==> src/rtl/gene_pkg.sv <==
// Shared parameters and types for the banded-alignment stripe scheduler.
package gene_pkg;
  localparam int unsigned PE_NUM      = 64;
  localparam int unsigned SEQ_LEN     = 1024;
  localparam int unsigned ADDR_W      = 10;
  localparam int unsigned SCORE_W     = 14;
  localparam int unsigned NUM_STRIPES = SEQ_LEN / PE_NUM;
  localparam int unsigned STRIPE_W    = 4;
  localparam int unsigned PE_IDX_W    = $clog2(PE_NUM);
  localparam int unsigned DRAIN_LIMIT = 2 * PE_NUM;
  localparam int unsigned DRAIN_W     = $clog2(DRAIN_LIMIT);
  localparam int unsigned SUM_W       = ADDR_W + 2;

  typedef logic [1:0]          base_t;
  typedef logic [SCORE_W-1:0]  score_t;
  typedef logic [ADDR_W-1:0]   addr_t;
  typedef logic [ADDR_W:0]     row_t;

  typedef struct packed {
    score_t                score;
    row_t                  row;
    logic [STRIPE_W-1:0]   stripe;
  } best_t;

  typedef enum logic [2:0] {IDLE, LOAD_B, GAP, STREAM, DRAIN, UPDATE} sched_state_e;
endpackage

==> src/rtl/stripe_b_loader.sv <==
// Loads PE_NUM gene B bases for one stripe into the parallel B register.
// Addresses go out one per cycle; each base lands one cycle later (sync SRAM).
module stripe_b_loader
  import gene_pkg::*;
(
  input  logic                i_clk,
  input  logic                i_rst,
  input  logic                i_go,
  input  addr_t               i_base,
  output addr_t               o_b_addr,
  input  base_t               i_b_data,
  output logic [2*PE_NUM-1:0] o_pe_b,
  output logic                o_done_c
);

  logic                  issue_q, issue_d;
  logic                  cap_q, cap_d;
  logic [PE_IDX_W-1:0]   cnt_q, cnt_d;
  logic [PE_IDX_W-1:0]   cap_idx_q, cap_idx_d;
  addr_t                 addr_q, addr_d;
  logic [2*PE_NUM-1:0]   b_q, b_d;

  always_comb begin
    issue_d   = issue_q;
    cnt_d     = cnt_q;
    addr_d    = addr_q;
    b_d       = b_q;
    cap_d     = issue_q;
    cap_idx_d = cnt_q;
    if (i_go) begin
      issue_d = 1'b1;
      cnt_d   = '0;
      addr_d  = i_base;
    end else if (issue_q) begin
      if (cnt_q == PE_IDX_W'(PE_NUM - 1)) begin
        issue_d = 1'b0;
      end else begin
        cnt_d  = cnt_q + 1'b1;
        addr_d = addr_q + 1'b1;
      end
    end
    // capture lags the address by one cycle to match SRAM read latency
    if (cap_q) b_d[{cap_idx_q, 1'b0} +: 2] = i_b_data;
  end

  always_ff @(posedge i_clk or negedge i_rst) begin
    if (!i_rst) begin
      issue_q   <= 1'b0;
      cap_q     <= 1'b0;
      cnt_q     <= '0;
      cap_idx_q <= '0;
      addr_q    <= '0;
      b_q       <= '0;
    end else begin
      issue_q   <= issue_d;
      cap_q     <= cap_d;
      cnt_q     <= cnt_d;
      cap_idx_q <= cap_idx_d;
      addr_q    <= addr_d;
      b_q       <= b_d;
    end
  end

  assign o_b_addr = addr_q;
  assign o_pe_b   = b_q;
  assign o_done_c = cap_q && (cap_idx_q == PE_IDX_W'(PE_NUM - 1));

endmodule

==> src/rtl/stripe_scheduler.sv <==
// Sequences a full banded alignment as NUM_STRIPES stripes through the PE array,
// carrying the start row between stripes and tracking the global best score.
module stripe_scheduler
  import gene_pkg::*;
(
  input  logic                 i_clk,
  input  logic                 i_rst,
  input  logic                 i_go,
  output logic                 o_busy,
  output logic                 o_done,
  output logic                 o_timeout,
  output logic [ADDR_W-1:0]    o_a_addr,
  input  logic [1:0]           i_a_data,
  output logic [ADDR_W-1:0]    o_b_addr,
  input  logic [1:0]           i_b_data,
  output logic                 o_pe_start,
  output logic [1:0]           o_pe_A,
  output logic [2*PE_NUM-1:0]  o_pe_B,
  input  logic                 i_stripe_end,
  input  logic [ADDR_W-1:0]    i_start_pos,
  input  logic [ADDR_W-1:0]    i_end_pos,
  input  logic [SCORE_W-1:0]   i_max_score,
  output logic [SCORE_W-1:0]   o_best_score,
  output logic [ADDR_W:0]      o_best_row,
  output logic [STRIPE_W-1:0]  o_best_stripe
);

  localparam row_t ROW_SEQ_LEN = row_t'(SEQ_LEN);

  sched_state_e          state_q, state_d;
  logic [STRIPE_W-1:0]   k_q, k_d;
  row_t                  start_row_q, start_row_d;
  addr_t                 a_addr_q, a_addr_d;
  logic                  issue_q, issue_d;
  logic                  pe_start_q, pe_start_d;
  logic                  busy_q, busy_d;
  logic                  done_q, done_d;
  logic                  timeout_q, timeout_d;
  logic                  stripe_to_q, stripe_to_d;
  logic [DRAIN_W-1:0]    drain_q, drain_d;
  best_t                 best_q, best_d;
  logic                  load_go;
  logic                  load_done_c;
  addr_t                 load_base_c;
  logic [SUM_W-1:0]      step_c, sum_c;
  row_t                  cand_row_c;

  stripe_b_loader u_b_loader (
    .i_clk    (i_clk),
    .i_rst    (i_rst),
    .i_go     (load_go),
    .i_base   (load_base_c),
    .o_b_addr (o_b_addr),
    .i_b_data (i_b_data),
    .o_pe_b   (o_pe_B),
    .o_done_c (load_done_c)
  );

  // a timed-out stripe does not advance the start row
  assign step_c      = stripe_to_q ? '0 : {2'b00, i_start_pos};
  assign sum_c       = {1'b0, start_row_q} + step_c;
  assign cand_row_c  = {1'b0, i_end_pos} + {1'b0, start_row_q[ADDR_W-1:0]};
  assign load_base_c = ADDR_W'(k_d) << PE_IDX_W;

  always_comb begin
    state_d     = state_q;
    k_d         = k_q;
    start_row_d = start_row_q;
    a_addr_d    = a_addr_q;
    issue_d     = 1'b0;
    pe_start_d  = 1'b0;
    busy_d      = busy_q;
    done_d      = 1'b0;
    timeout_d   = timeout_q;
    stripe_to_d = stripe_to_q;
    drain_d     = drain_q;
    best_d      = best_q;
    load_go     = 1'b0;
    unique case (state_q)
      IDLE: begin
        if (i_go) begin
          state_d     = LOAD_B;
          load_go     = 1'b1;
          busy_d      = 1'b1;
          k_d         = '0;
          start_row_d = '0;
          timeout_d   = 1'b0;
          stripe_to_d = 1'b0;
          best_d      = '0;
        end
      end
      LOAD_B: begin
        if (load_done_c) state_d = GAP;
      end
      GAP: begin
        if (start_row_q == ROW_SEQ_LEN) begin
          state_d = UPDATE;
        end else begin
          state_d  = STREAM;
          a_addr_d = start_row_q[ADDR_W-1:0];
          issue_d  = 1'b1;
        end
      end
      STREAM: begin
        // early stripe end drops the row whose address is out this cycle
        if (pe_start_q && i_stripe_end) begin
          state_d = UPDATE;
        end else if (issue_q) begin
          pe_start_d = 1'b1;
          if (a_addr_q != ADDR_W'(SEQ_LEN - 1)) begin
            issue_d  = 1'b1;
            a_addr_d = a_addr_q + 1'b1;
          end
        end else begin
          state_d = DRAIN;
          drain_d = '0;
        end
      end
      DRAIN: begin
        if (i_stripe_end) begin
          state_d = UPDATE;
        end else if (drain_q == DRAIN_W'(DRAIN_LIMIT - 1)) begin
          state_d     = UPDATE;
          timeout_d   = 1'b1;
          stripe_to_d = 1'b1;
        end else begin
          drain_d = drain_q + 1'b1;
        end
      end
      UPDATE: begin
        if (start_row_q != ROW_SEQ_LEN) begin
          start_row_d = (sum_c > SUM_W'(SEQ_LEN)) ? ROW_SEQ_LEN : sum_c[ADDR_W:0];
          if (i_max_score > best_q.score) begin
            best_d.score  = i_max_score;
            best_d.row    = cand_row_c;
            best_d.stripe = k_q;
          end
        end
        stripe_to_d = 1'b0;
        if (k_q == STRIPE_W'(NUM_STRIPES - 1)) begin
          state_d = IDLE;
          done_d  = 1'b1;
          busy_d  = 1'b0;
        end else begin
          state_d = LOAD_B;
          k_d     = k_q + 1'b1;
          load_go = 1'b1;
        end
      end
      default: state_d = IDLE;
    endcase
  end

  always_ff @(posedge i_clk or negedge i_rst) begin
    if (!i_rst) begin
      state_q     <= IDLE;
      k_q         <= '0;
      start_row_q <= '0;
      a_addr_q    <= '0;
      issue_q     <= 1'b0;
      pe_start_q  <= 1'b0;
      busy_q      <= 1'b0;
      done_q      <= 1'b0;
      timeout_q   <= 1'b0;
      stripe_to_q <= 1'b0;
      drain_q     <= '0;
      best_q      <= '0;
    end else begin
      state_q     <= state_d;
      k_q         <= k_d;
      start_row_q <= start_row_d;
      a_addr_q    <= a_addr_d;
      issue_q     <= issue_d;
      pe_start_q  <= pe_start_d;
      busy_q      <= busy_d;
      done_q      <= done_d;
      timeout_q   <= timeout_d;
      stripe_to_q <= stripe_to_d;
      drain_q     <= drain_d;
      best_q      <= best_d;
    end
  end

  assign o_busy        = busy_q;
  assign o_done        = done_q;
  assign o_timeout     = timeout_q;
  assign o_a_addr      = a_addr_q;
  assign o_pe_start    = pe_start_q;
  assign o_pe_A        = pe_start_q ? i_a_data : 2'b00;
  assign o_best_score  = best_q.score;
  assign o_best_row    = best_q.row;
  assign o_best_stripe = best_q.stripe;

endmodule

==> config.mk <==
export PLATFORM = asap7
export DESIGN_NAME = stripe_scheduler
export DESIGN_NICKNAME = d
export VERILOG_FILES = /design/src/rtl/gene_pkg.sv /design/src/rtl/stripe_b_loader.sv /design/src/rtl/stripe_scheduler.sv
export SDC_FILE = /design/constraint.sdc
export NUM_CORES = 1
export LEC_CHECK = 0
export BUFFER_PORTS_ARGS = -buffer_cell BUFx2_ASAP7_75t_R
export CAP_MARGIN = 0
export CORE_MARGIN = 1
export CORE_UTILIZATION = 55
export CORNER = TC
export DETAILED_ROUTE_END_ITERATION = 10
export HOLD_SLACK_MARGIN = 6.0
export PLACE_DENSITY = 0.79
export SLEW_MARGIN = 20
export SYNTH_ARGS = -nofsm -noshare
export SYNTH_HDL_FRONTEND = slang
export SYNTH_SLANG_ARGS = --single-unit
==> constraint.sdc <==
# times in ps, capacitances in fF
create_clock -name i_clk -period 685 [get_ports i_clk]
set_input_delay 68.5 -clock i_clk [delete_from_list [all_inputs] [get_ports i_clk]]
set_output_delay 68.5 -clock i_clk [all_outputs]
set_load 2 [all_outputs]
Yosys cells after proc, flatten, opt, wreduce, memory -nomap -nowiden --
Cells that the tools add are included.
Operators by class: order comparisons 2, multiplexer cells 63, reduce and logical (&&, ||, !) cells 18, shift operators 2, eq/ne operators 28, $add $sub $neg 8
Operator list (number):
- 128-bit bitwise mux | 1
- 2-bit by 9-bit variable shift with 128-bit output, first input constant | 1
- 2-bit by 9-bit indexed part select with 128-bit output | 1
- 29-bit two-way mux | 3
- 10-bit two-way mux | 8
- 29-bit one-hot mux with 2 select lines | 1
- 11-bit two-way mux | 3
- 7-bit two-way mux | 4
- 2-bit != test, second input constant | 14
- 11-bit one-hot mux with 2 select lines | 1
- 3-bit two-way mux | 7
- 10-bit by 1-bit adder with 10-bit output, second input constant | 2
- 1-bit two-way mux | 20
- 10-bit one-hot mux with 2 select lines | 1
- 6-bit two-way mux | 3
- 3-bit one-hot mux with 6 select lines | 1
- 4-bit AND reduction | 4
- 14-bit greater-than comparator | 1
- 7-bit one-hot mux with 2 select lines | 1
- 11-bit by 10-bit adder with 12-bit output | 1
- 6-bit equality test, second input constant | 2
- 12-bit by 11-bit greater-than comparator with 1-bit output, second input constant | 1
- 10-bit by 10-bit adder with 11-bit output | 1
- 11-bit equality test, second input constant | 1
- other kinds (24) | 38
Storage, ports and cells: output and inout port bits 183, input port bits 42, bits in registers 222

Longest topological paths before layout --
Gate-level depths: netlist (run 1).
depth after elaboration 6, gate-level depth with buffers 15

Modules after synthesis --
A second synthesis (run 1) with hierarchy kept.
Unflattened totals: cell total of the unflattened synthesis 1341, area, all modules 184.102 sq um
By module, submodules not included:
- stripe_b_loader | instances 1, cells an instance 784, area an instance 109.773 sq um
- stripe_scheduler | instances 1, cells an instance 557, area an instance 74.329 sq um

Least setup slack after synthesis (run 1) --
No wires, ideal clock.
kind register to register, start point reg stripe_to_q, end point reg start_row_q[2], arrival time 479.8 ps, clock period less this slack 502.0 ps, setup slack 183.0 ps, data required time 662.8 ps, cell stages (with the launch flop) 16, path through DFFASRHQNx1 > BUFx12f > BUFx12f > BUFx3 > AND2x2 > FAx1 > INVx1 > AO21x1 > AOI21x1 > AND3x2 > OA211x2 > OA211x2 > AND5x1 > MAJx2 > AND2x2 > AO32x1
Between the ends: word-level cells in the longest chain between the ends 6
RTL lines:
- start: declaration | RTL line stripe_scheduler.sv:39 | logic stripe_to_q, stripe_to_d;
- start signal: assignment | RTL line stripe_scheduler.sv:178 | stripe_to_q <= stripe_to_d;
- 10-bit two-way mux (*) | RTL line stripe_scheduler.sv:60 | assign step_c = stripe_to_q ? '0 : {2'b00, i_start_pos};
- 11-bit by 10-bit adder with 12-bit output (*) | RTL line stripe_scheduler.sv:61 | assign sum_c = {1'b0, start_row_q} + step_c;
- 12-bit by 11-bit greater-than comparator with 1-bit output | RTL line stripe_scheduler.sv:132 | start_row_d = (sum_c > SUM_W'(SEQ_LEN)) ? ROW_SEQ_LEN : sum_c[ADDR_W:0];
- 11-bit two-way mux (*) | RTL line stripe_scheduler.sv:132
- 11-bit two-way mux (*) | RTL line stripe_scheduler.sv:131 | if (start_row_q != ROW_SEQ_LEN) begin
- 11-bit one-hot mux with 2 select lines (*) | RTL line stripe_scheduler.sv:79 | unique case (state_q)
- end signal: assignment | RTL line stripe_scheduler.sv:171 | start_row_q <= start_row_d;
- end: declaration | RTL line stripe_scheduler.sv:32 | row_t start_row_q, start_row_d;
Every way passes the cells marked *; elsewhere a longest branch is shown, timed or not. The select of a mux whose other input is x is not followed. A chain may end at the register's enable or synchronous reset.

Worst setup path in the final report (run 1) --
start point reg stripe_to_q, end point reg start_row_q[5]
The elaborated chain is that of the path after synthesis.

==> flow_summary.ini, run 1 <==
[outcome]
status = completed

[synthesis]
syn-cell-area_um2 = 181.4
yosysTopAreaCellShare_pct = 46.39
async_flop_share_pct = 100.0
synthAdderAreaFrac_pct = 2.114
synth_flop_cell = DFFASRHQNx1
synth-seq-cells = 222
synth_comb_area_leader = simple AND/OR/NAND/NOR gates
synthXorXnorAreaFrac_pct = 4.140
yosysTopAreaCell = DFFASRHQNx1
syn_area_per_cell_um2 = 0.1365
synth.area.top_cells = DFFASRHQNx1 (46%), OA21x2 (6.0%), INVx1 (5.7%), AO21x1 (5.6%), NAND2x1 (4.8%)
synth_warnings = 1
synthDistinctLibCells = 45
synth_compound_area_share_pct = 17.61
yosys.area_share.simple_pct = 21.27
yosysSeqAreaShare_pct = 46.39
syn_inst = 1329

[floorplanning]
start_util_pct = 56.27
core_region_area_um2 = 322.4
rows = 66
die_w_um = 20.16
dieArea_um2 = 406.4
io_pins = 225
die_y_um = 20.16

[clock_tree]
clkTransAtPathRegs_ps = 16
cts_sinks = 222
clock_tree.root_cell = BUFx4
postCtsSetupBuffers = 0
cts_tree = built
h-tree-depth = 1
clk_latency_ps = 97
cts_made_buffers = 27
cts_buffer_depth = 3

[worst_setup_path]
crit_top_cell = OA211x2
cp.arrival_ps = 600
cp-start-kind = register
slowest_stage = FAx1
critPathBufInv = 2
cp_top_family = simple AND/OR/NAND/NOR gates
worstPathRequired_ps = 758
crit_path_cell_trace = BUFx3 -> NAND2x1 -> NOR2x1 -> FAx1 -> INVx1 -> AO21x1 -> AOI21x1 -> AND3x2 -> OA211x2 -> OA211x2 -> AND5x1 -> MAJx2 -> NAND2x2 -> OAI22x1
crit_type = register to register
critPathMaxFanout = 28
cp-end-kind = register
max_stage_delay_ps = 59

[detailed_routing]
wl_m2_um = 1339
drt_iter0_markers = 412
wl_per_cell_um = 2.069
route.m4.wl_um = 456
first_pass_iters = 3
drc = 0
m3_length_um = 2035
via_per_inst = 6.978
wl_um = 3980
vias = 13430
final_antenna_net_count = 0

[cells_and_area]
nets = 1819
antenna_cells = 0
fill_cells = 1709
final_common_cell = BUFx2
area_growth_pct = 19.27
final_cell_mix = BUFx2 (246), INVx1 (235), DFFASRHQNx1 (222), TIEHIx1 (222), AO21x1 (116)
drive_gt1_share_pct = 31.64
stdcell_area_um2 = 216.3
fin_util_pct = 67.11
finalNonFillerCells = 1924

[grt]
grt.overflow.total = 0
grt_max_degree = 147
grt_usage_pct = 11.68
first_global_vias = 12470
grt_pass1_wl_um = 6289

[placement]
place_ws_ps = 161.8
place.gp.congestion = 0.5825
placed_cells_incl_taps = 1857
hpwl_um = 2919
place_area_um2 = 207.1
io_buffers = 224

[timing]
min_period_ps = 527.4
slew_violations = 0
fin_setup_tns_ps = 0
fmax_ghz = 1.896
finalCritPeriodShare_pct = 76.99
fin_skew_ps = 7.324
hold_ws_ps = 12.02
relSlewSlack_pct = 34.47
tightestPinTransition_ps = 209.7
rsz0062_at_grt = false
setup_ws_ps = 157.6
setup_viol = 0
hold_viol = 0

[power]
leakagePower_nw = 159.7
finalPower_mw = 1.867
power_density_nw_per_um2 = 8631
peakVddDrop_uv = 2460

[flow_run]
cap_viol_max_count = 0

[worst_hold_path]
worstHoldPathType = primary input to asynchronous set/reset pin
path summary, 6_finish.rpt:
check,from,end,slack [ps],depth (start not counted)
setup / recovery,stripe_to_q,start_row_q[5],158,14
setup reg to reg,stripe_to_q,start_row_q[5],158,14
hold reg to reg,u_b_loader.cap_idx_d[1],u_b_loader.cap_idx_q[1],56,1
max in group asynchronous,i_rst,u_b_loader.o_pe_b[118],509,5
min in group i_clk,i_end_pos[0],o_best_row[0],21,4
hold / removal,i_rst,state_q[1],12,3
registers in the layout, summed over array words and instances (netlist names), 3 cells and up:
| signal | count |
|---|---|
| drain_q | 7 |
| k_q | 4 |
| o_a_addr | 10 |
| o_best_row | 11 |
| o_best_score | 14 |
| o_best_stripe | 4 |
| start_row_q | 11 |
| state_q | 3 |
| u_b_loader.cap_idx_d | 6 |
| u_b_loader.cap_idx_q | 6 |
| u_b_loader.o_b_addr | 10 |
| u_b_loader.o_pe_b | 128 |
Yosys cell counts, types with 4 or more instances:
library cell and n:
AND2x2 46, AO22x1 6, OR3x1 62, NAND2x1 100
OR4x1 16, INVx2 6, XNOR2x2 29, OA21x2 106
BUFx2 38, AND4x1 12, OA211x2 13, AOI21x1 13
XNOR2x1 8, AND3x1 62, OAI22x1 7, NOR2x1 89
BUFx3 6, FAx1 4, XOR2x2 8, INVx1 235
AO21x1 116, OAI21x1 28, AO32x1 7, MAJx2 23
OR2x2 33, DFFASRHQNx1 222
worst min-delay path, stage by stage:
cell and delay [ps]:
BUFx2 13, BUFx2 17, BUFx6f 22
repair_timing:
action                                 4_1_cts  5_1_grt
gates resized for setup                      0        0
hold buffers                                14        4
endpoints found under the hold margin       87        4
area by class of cell:
class / count / area, um2 / share of cell area, %
Multi-Input combinational cell: 812 / 81.87 / 37.84
Clock buffer: 44 / 7.203 / 3.329
Clock inverter: 4 / 0.3062 / 0.1415
Tie cell: 222 / 9.710 / 4.488
Sequential cell: 222 / 84.16 / 38.90
Tap cell: 132 / 3.849 / 1.779
Inverter: 242 / 10.72 / 4.953
Timing Repair Buffer: 246 / 18.53 / 8.566
power by group:
| part | internal, mW | leakage (nW) | switching (mW) |
|---|---|---|---|
| clock network | 0.203 | 10.2 | 0.139 |
| registers | 0.489 | 34.4 | 0.132 |
| logic | 0.433 | 115 | 0.471 |
| total | 1.13 | 160 | 0.742 |
cells by family after synthesis:
family	after synthesis
simple gates	431
fa+ha+maj	27
xor+xnor	46
other cells	1
buf+inv	294
compound gates	308
flops	222
per-layer routing:
layer	track usage, %	share of wire [%]	vias to the layer above
M4	3.096	11	173
M7	0.06904	0.050	-
M2	25.92	34	7276
M1	-	-	4940
M6	0	0	2
M3	25.29	51	1032
M5	2.601	3.6	2
(Power assumes the default switching activity.)
==> run 2: changes to the inputs <==
==> constraint.sdc (replaced) <==
# times in ps, capacitances in fF
create_clock -name i_clk -period 550 [get_ports i_clk]
set_input_delay 55 -clock i_clk [delete_from_list [all_inputs] [get_ports i_clk]]
set_output_delay 55 -clock i_clk [all_outputs]
set_load 2 [all_outputs]
==> run 2 against run 1 <==
- worst setup slack got worse by 100 ps
- sequential power rose by 24%
- via count barely moved
- flip-flop and latch count did not move
- first-iteration DRC count fell by 28%
- final cell count rose by 1.0%
- register-to-register slack got worse by 100 ps
- global-route usage fell by 0.10 points
- non-clock buffer count rose by 19
- core utilization rose by 0.50 points
- die area did not move
- largest power group unchanged
==> flow_summary.ini, run 2 (synthesized netlist as in run 1, its figures left out) <==
[worst_setup_path]
worstPathRequired_ps = 629
cp-start-kind = register
cp.arrival_ps = 572
cp_top_family = compound AO/OA/AOI/OAI gates
critPathBufInv = 2
slowest_stage = DFFASRHQNx1
crit_type = register to register
max_stage_delay_ps = 88
crit_path_cell_trace = INVx1 -> FAx1 -> INVx1 -> AO21x1 -> AOI21x1 -> AND3x2 -> OA211x2 -> OA211x2 -> AND5x1 -> MAJx2 -> AND2x2 -> AO32x1
cp-end-kind = register
critPathMaxFanout = 7

[placement]
place_ws_ps = 64.70
io_buffers = 224
placed_cells_incl_taps = 1859
place.gp.congestion = 0.5740
hpwl_um = 2936

[grt]
grt_usage_pct = 11.58
grt_pass1_wl_um = 6254
first_global_vias = 12400
grt.overflow.total = 0
grt_max_degree = 199

[timing]
relSlewSlack_pct = 37.77
fin_setup_tns_ps = 0
hold_viol = 0
finalCritPeriodShare_pct = 89.51
setup_viol = 0
fin_skew_ps = 7.025
fmax_ghz = 2.031
tightestPinTransition_ps = 199.1
min_period_ps = 492.3
setup_ws_ps = 57.69
rsz0062_at_grt = false
slew_violations = 0

[cells_and_area]
finalNonFillerCells = 1944
fill_cells = 1771
drive_gt1_share_pct = 32.40
antenna_cells = 0
nets = 1838
largest_reg_flops = 128
final_cell_mix = BUFx2 (267), INVx1 (235), DFFASRHQNx1 (222), TIEHIx1 (222), AO21x1 (116)
final_common_cell = BUFx2
area_growth_pct = 20.16

[detailed_routing]
m3_length_um = 2025
wl_m2_um = 1337
drt_iter0_markers = 298
wl_per_cell_um = 2.046
first_pass_iters = 4
via_per_inst = 6.905
route.m4.wl_um = 450
final_antenna_net_count = 0
wl_um = 3978
drc = 0
vias = 13420

[floorplanning]
die_w_um = 20.16
dieArea_um2 = 406.4
core_region_area_um2 = 322.4
io_pins = 225
rows = 66
start_util_pct = 56.27
die_y_um = 20.16

[clock_tree]
cts_tree = built
cts_sinks = 222
cts_made_buffers = 27
cts_resized = 0
clock_tree.root_cell = BUFx4
h-tree-depth = 1
postCtsSetupBuffers = 0
cts_buffer_depth = 3
cts_hold_repair.buffers = 29
clkTransAtPathRegs_ps = 16
clk_latency_ps = 98

[worst_hold_path]
worstHoldPathType = primary input to register

[power]
leakagePower_nw = 161.5
finalPower_mw = 2.320
power_density_nw_per_um2 = 10640
peakVddDrop_uv = 2882

[flow_run]
cap_viol_max_count = 0

[outcome]
status = completed
## run 2: cell count changes in the layout (fill, tap and decap cells not counted), sizes merged
cell,change
BUF,+22
INV,-2
## run 2: path summary, 6_finish.rpt
| path | from | endpoint | cells past startpoint | slack (ps) |
|---|---|---|---|---|
| max | start_row_q[1] | start_row_q[2] | 12 | 58 |
| max in group asynchronous | i_rst | u_b_loader.o_pe_b[103] | 6 | 436 |
| max reg2reg | start_row_q[1] | start_row_q[2] | 12 | 58 |
| min | i_stripe_end | drain_q[6] | 4 | 13 |
| min in group asynchronous | i_rst | o_best_score[5] | 5 | 14 |
| min reg2reg | o_best_stripe[2] | o_best_stripe[2] | 1 | 56 |
## run 2: power by group
part | internal (mW) | switching [mW]
Sequential | 0.609 | 0.164
Clock | 0.247 | 0.170
Combinational | 0.543 | 0.586
## run 2: through the flow
stage	hold WS [ps]	instance area (um2)	utilization, %
detailed placement	52.90	207.3	64.29
global placement	53.02	207.3	64.29
finish	13.46	218.0	67.61
global route	6.603	218.0	67.61
CTS	6.336	216.7	67.23
floorplan	33.84	191.1	-
## run 2: cell type report
type	instances	area (um2)	area share, %
multi-input combinational	812	81.87	37.56
sequential	222	84.16	38.61
inverter	242	10.72	4.917
tie	222	9.710	4.455
tap	132	3.849	1.766
timing repair buffer	265	20.31	9.318
clock buffer	47	7.188	3.298
clock inverter	2	0.1604	0.07358
## run 2: worst register-to-register path, stage delays in order (launching register included)
cell         delay (ps)
DFFASRHQNx1          88
INVx1                37
FAx1                 63
INVx1                24
AO21x1               28
AOI21x1              20
AND3x2               35
OA211x2              26
OA211x2              26
AND5x1               43
MAJx2                33
AND2x2               25
AO32x1               25
## run 2: metal layers
layer | global-route usage (%) | part of all wire [%] | vias to the layer above
M5 | 2.890 | 4.1 | 0
M4 | 2.437 | 11 | 176
M2 | 26.31 | 34 | 7350
M6 | 0 | 0 | 0
M3 | 24.86 | 51 | 921
M7 | 0 | 0 | -
M1 | - | - | 4977
==> run 3: changes to the inputs <==
==> constraint.sdc (replaced) <==
# times in ps, capacitances in fF
create_clock -name i_clk -period 570 [get_ports i_clk]
set_input_delay 57 -clock i_clk [delete_from_list [all_inputs] [get_ports i_clk]]
set_output_delay 57 -clock i_clk [all_outputs]
set_load 2 [all_outputs]
==> run 3 against run 2 <==
- sequential power is 3.4% lower
- first-iteration DRC count is 9.7% higher
- highest routed layer unchanged
- register-to-register slack improved by 13 ps
- worst setup slack improved by 13 ps
==> flow_summary.ini, run 3 (synthesized netlist as in run 1, its figures left out) <==
[outcome]
status = completed

[worst_setup_path]
crit_type = register to register
cp-start-kind = register
critPathMaxFanout = 7
cp.arrival_ps = 571
worstPathRequired_ps = 642
cp-end-kind = register

[power]
peakVddDrop_uv = 2594
leakagePower_nw = 159.5
power_density_nw_per_um2 = 10350
finalPower_mw = 2.238

[placement]
place.gp.congestion = 0.5838
io_buffers = 224
hpwl_um = 2947

[detailed_routing]
first_pass_iters = 4
final_antenna_net_count = 0
vias = 13400
drc = 0
wl_per_cell_um = 2.051
via_per_inst = 6.948
wl_um = 3956
drt_iter0_markers = 327

[clock_tree]
cts_made_buffers = 27
cts_sinks = 222
cts_hold_repair.buffers = 17
clkTransAtPathRegs_ps = 17
clk_latency_ps = 96
postCtsSetupBuffers = 0
cts_tree = built
h-tree-depth = 1
clock_tree.root_cell = BUFx4
cts_buffer_depth = 3

[floorplanning]
start_util_pct = 56.27
die_w_um = 20.16
core_region_area_um2 = 322.4
io_pins = 225
rows = 66
die_y_um = 20.16
dieArea_um2 = 406.4

[timing]
tightestPinTransition_ps = 223.8
min_period_ps = 498.9
slew_violations = 0
setup_viol = 0
rsz0062_at_grt = false
fmax_ghz = 2.004
relSlewSlack_pct = 30.05
fin_skew_ps = 7.083
fin_setup_tns_ps = 0
hold_viol = 0
finalCritPeriodShare_pct = 87.53

[grt]
grt_pass1_wl_um = 6201
grt_usage_pct = 11.53
grt.overflow.total = 0
first_global_vias = 12410
grt_max_degree = 83

[cells_and_area]
fin_util_pct = 67.11
drive_gt1_share_pct = 31.83
final_common_cell = BUFx2
nets = 1824
largest_reg_flops = 128
area_growth_pct = 19.28
final_cell_mix = BUFx2 (250), INVx1 (235), DFFASRHQNx1 (222), TIEHIx1 (222), AO21x1 (116)
antenna_cells = 0

[flow_run]
cap_viol_max_count = 0

[worst_hold_path]
worstHoldPathType = primary input to asynchronous set/reset pin
[run 3: worst paths after layout]
kind / start / end / slack (ps) / cells past startpoint
worst max register to register: stripe_to_q / start_row_q[5] / 71 / 13
worst max-delay path: stripe_to_q / start_row_q[5] / 71 / 13
worst min register to register: u_b_loader.cap_idx_d[4] / u_b_loader.cap_idx_q[4] / 55 / 1
min in group i_clk: i_max_score[4] / o_best_score[4] / 13 / 4
max in group asynchronous: i_rst / u_b_loader.o_pe_b[102] / 475 / 4
worst min-delay path: i_rst / o_a_addr[6] / 13 / 4
[run 3: layout make-up]
| type | instances | area [um2] |
|---|---|---|
| repair buffers | 251 | 18.63 |
| clock buffers | 47 | 7.334 |
| inverters | 242 | 10.72 |
| fillers | 1722 | 106.0 |
| multi-input cells | 812 | 81.87 |
| well taps | 132 | 3.849 |
| clock inverters | 1 | 0.08748 |
| tie cells | 222 | 9.710 |
| flip-flops and latches | 222 | 84.16 |
[run 3: critical path, stage by stage, from the launching register on]
cell	delay [ps]
DFFASRHQNx1	74
NAND2x1	41
NOR2x1	23
FAx1	58
INVx1	24
AO21x1	28
AOI21x1	20
AND3x2	34
OA211x2	26
OA211x2	26
AND5x1	42
MAJx2	33
NAND2x2	22
OAI22x1	22
[run 3: layer usage]
metal / wire (um) / vias up / global-route usage [%]
M7: 0 / - / 0
M6: 0 / 0 / 0
M5: 133 / 0 / 2.412
M4: 468 / 167 / 2.724
M3: 2037 / 942 / 25.24
M2: 1317 / 7345 / 25.77
M1: - / 4949 / -
[run 3: where the power goes]
group,internal (mW),switching (mW)
clock,0.242,0.162
sequential,0.588,0.159
combinational,0.522,0.564
[run 3: metrics by stage]
stage          cell area (um2)  instances  hold WS, ps  setup slack [ps]
2_1_floorplan            191.1       1550        35.84             68.00
3_3_place_gp             207.4       1861        56.75             83.99
3_5_place_dp             207.4       1861        57.23             74.51
4_1_cts                  216.1       1926        6.249             74.34
5_1_grt                  216.4       1929        7.774             56.93
6_report                 216.4       1929        12.75             71.08
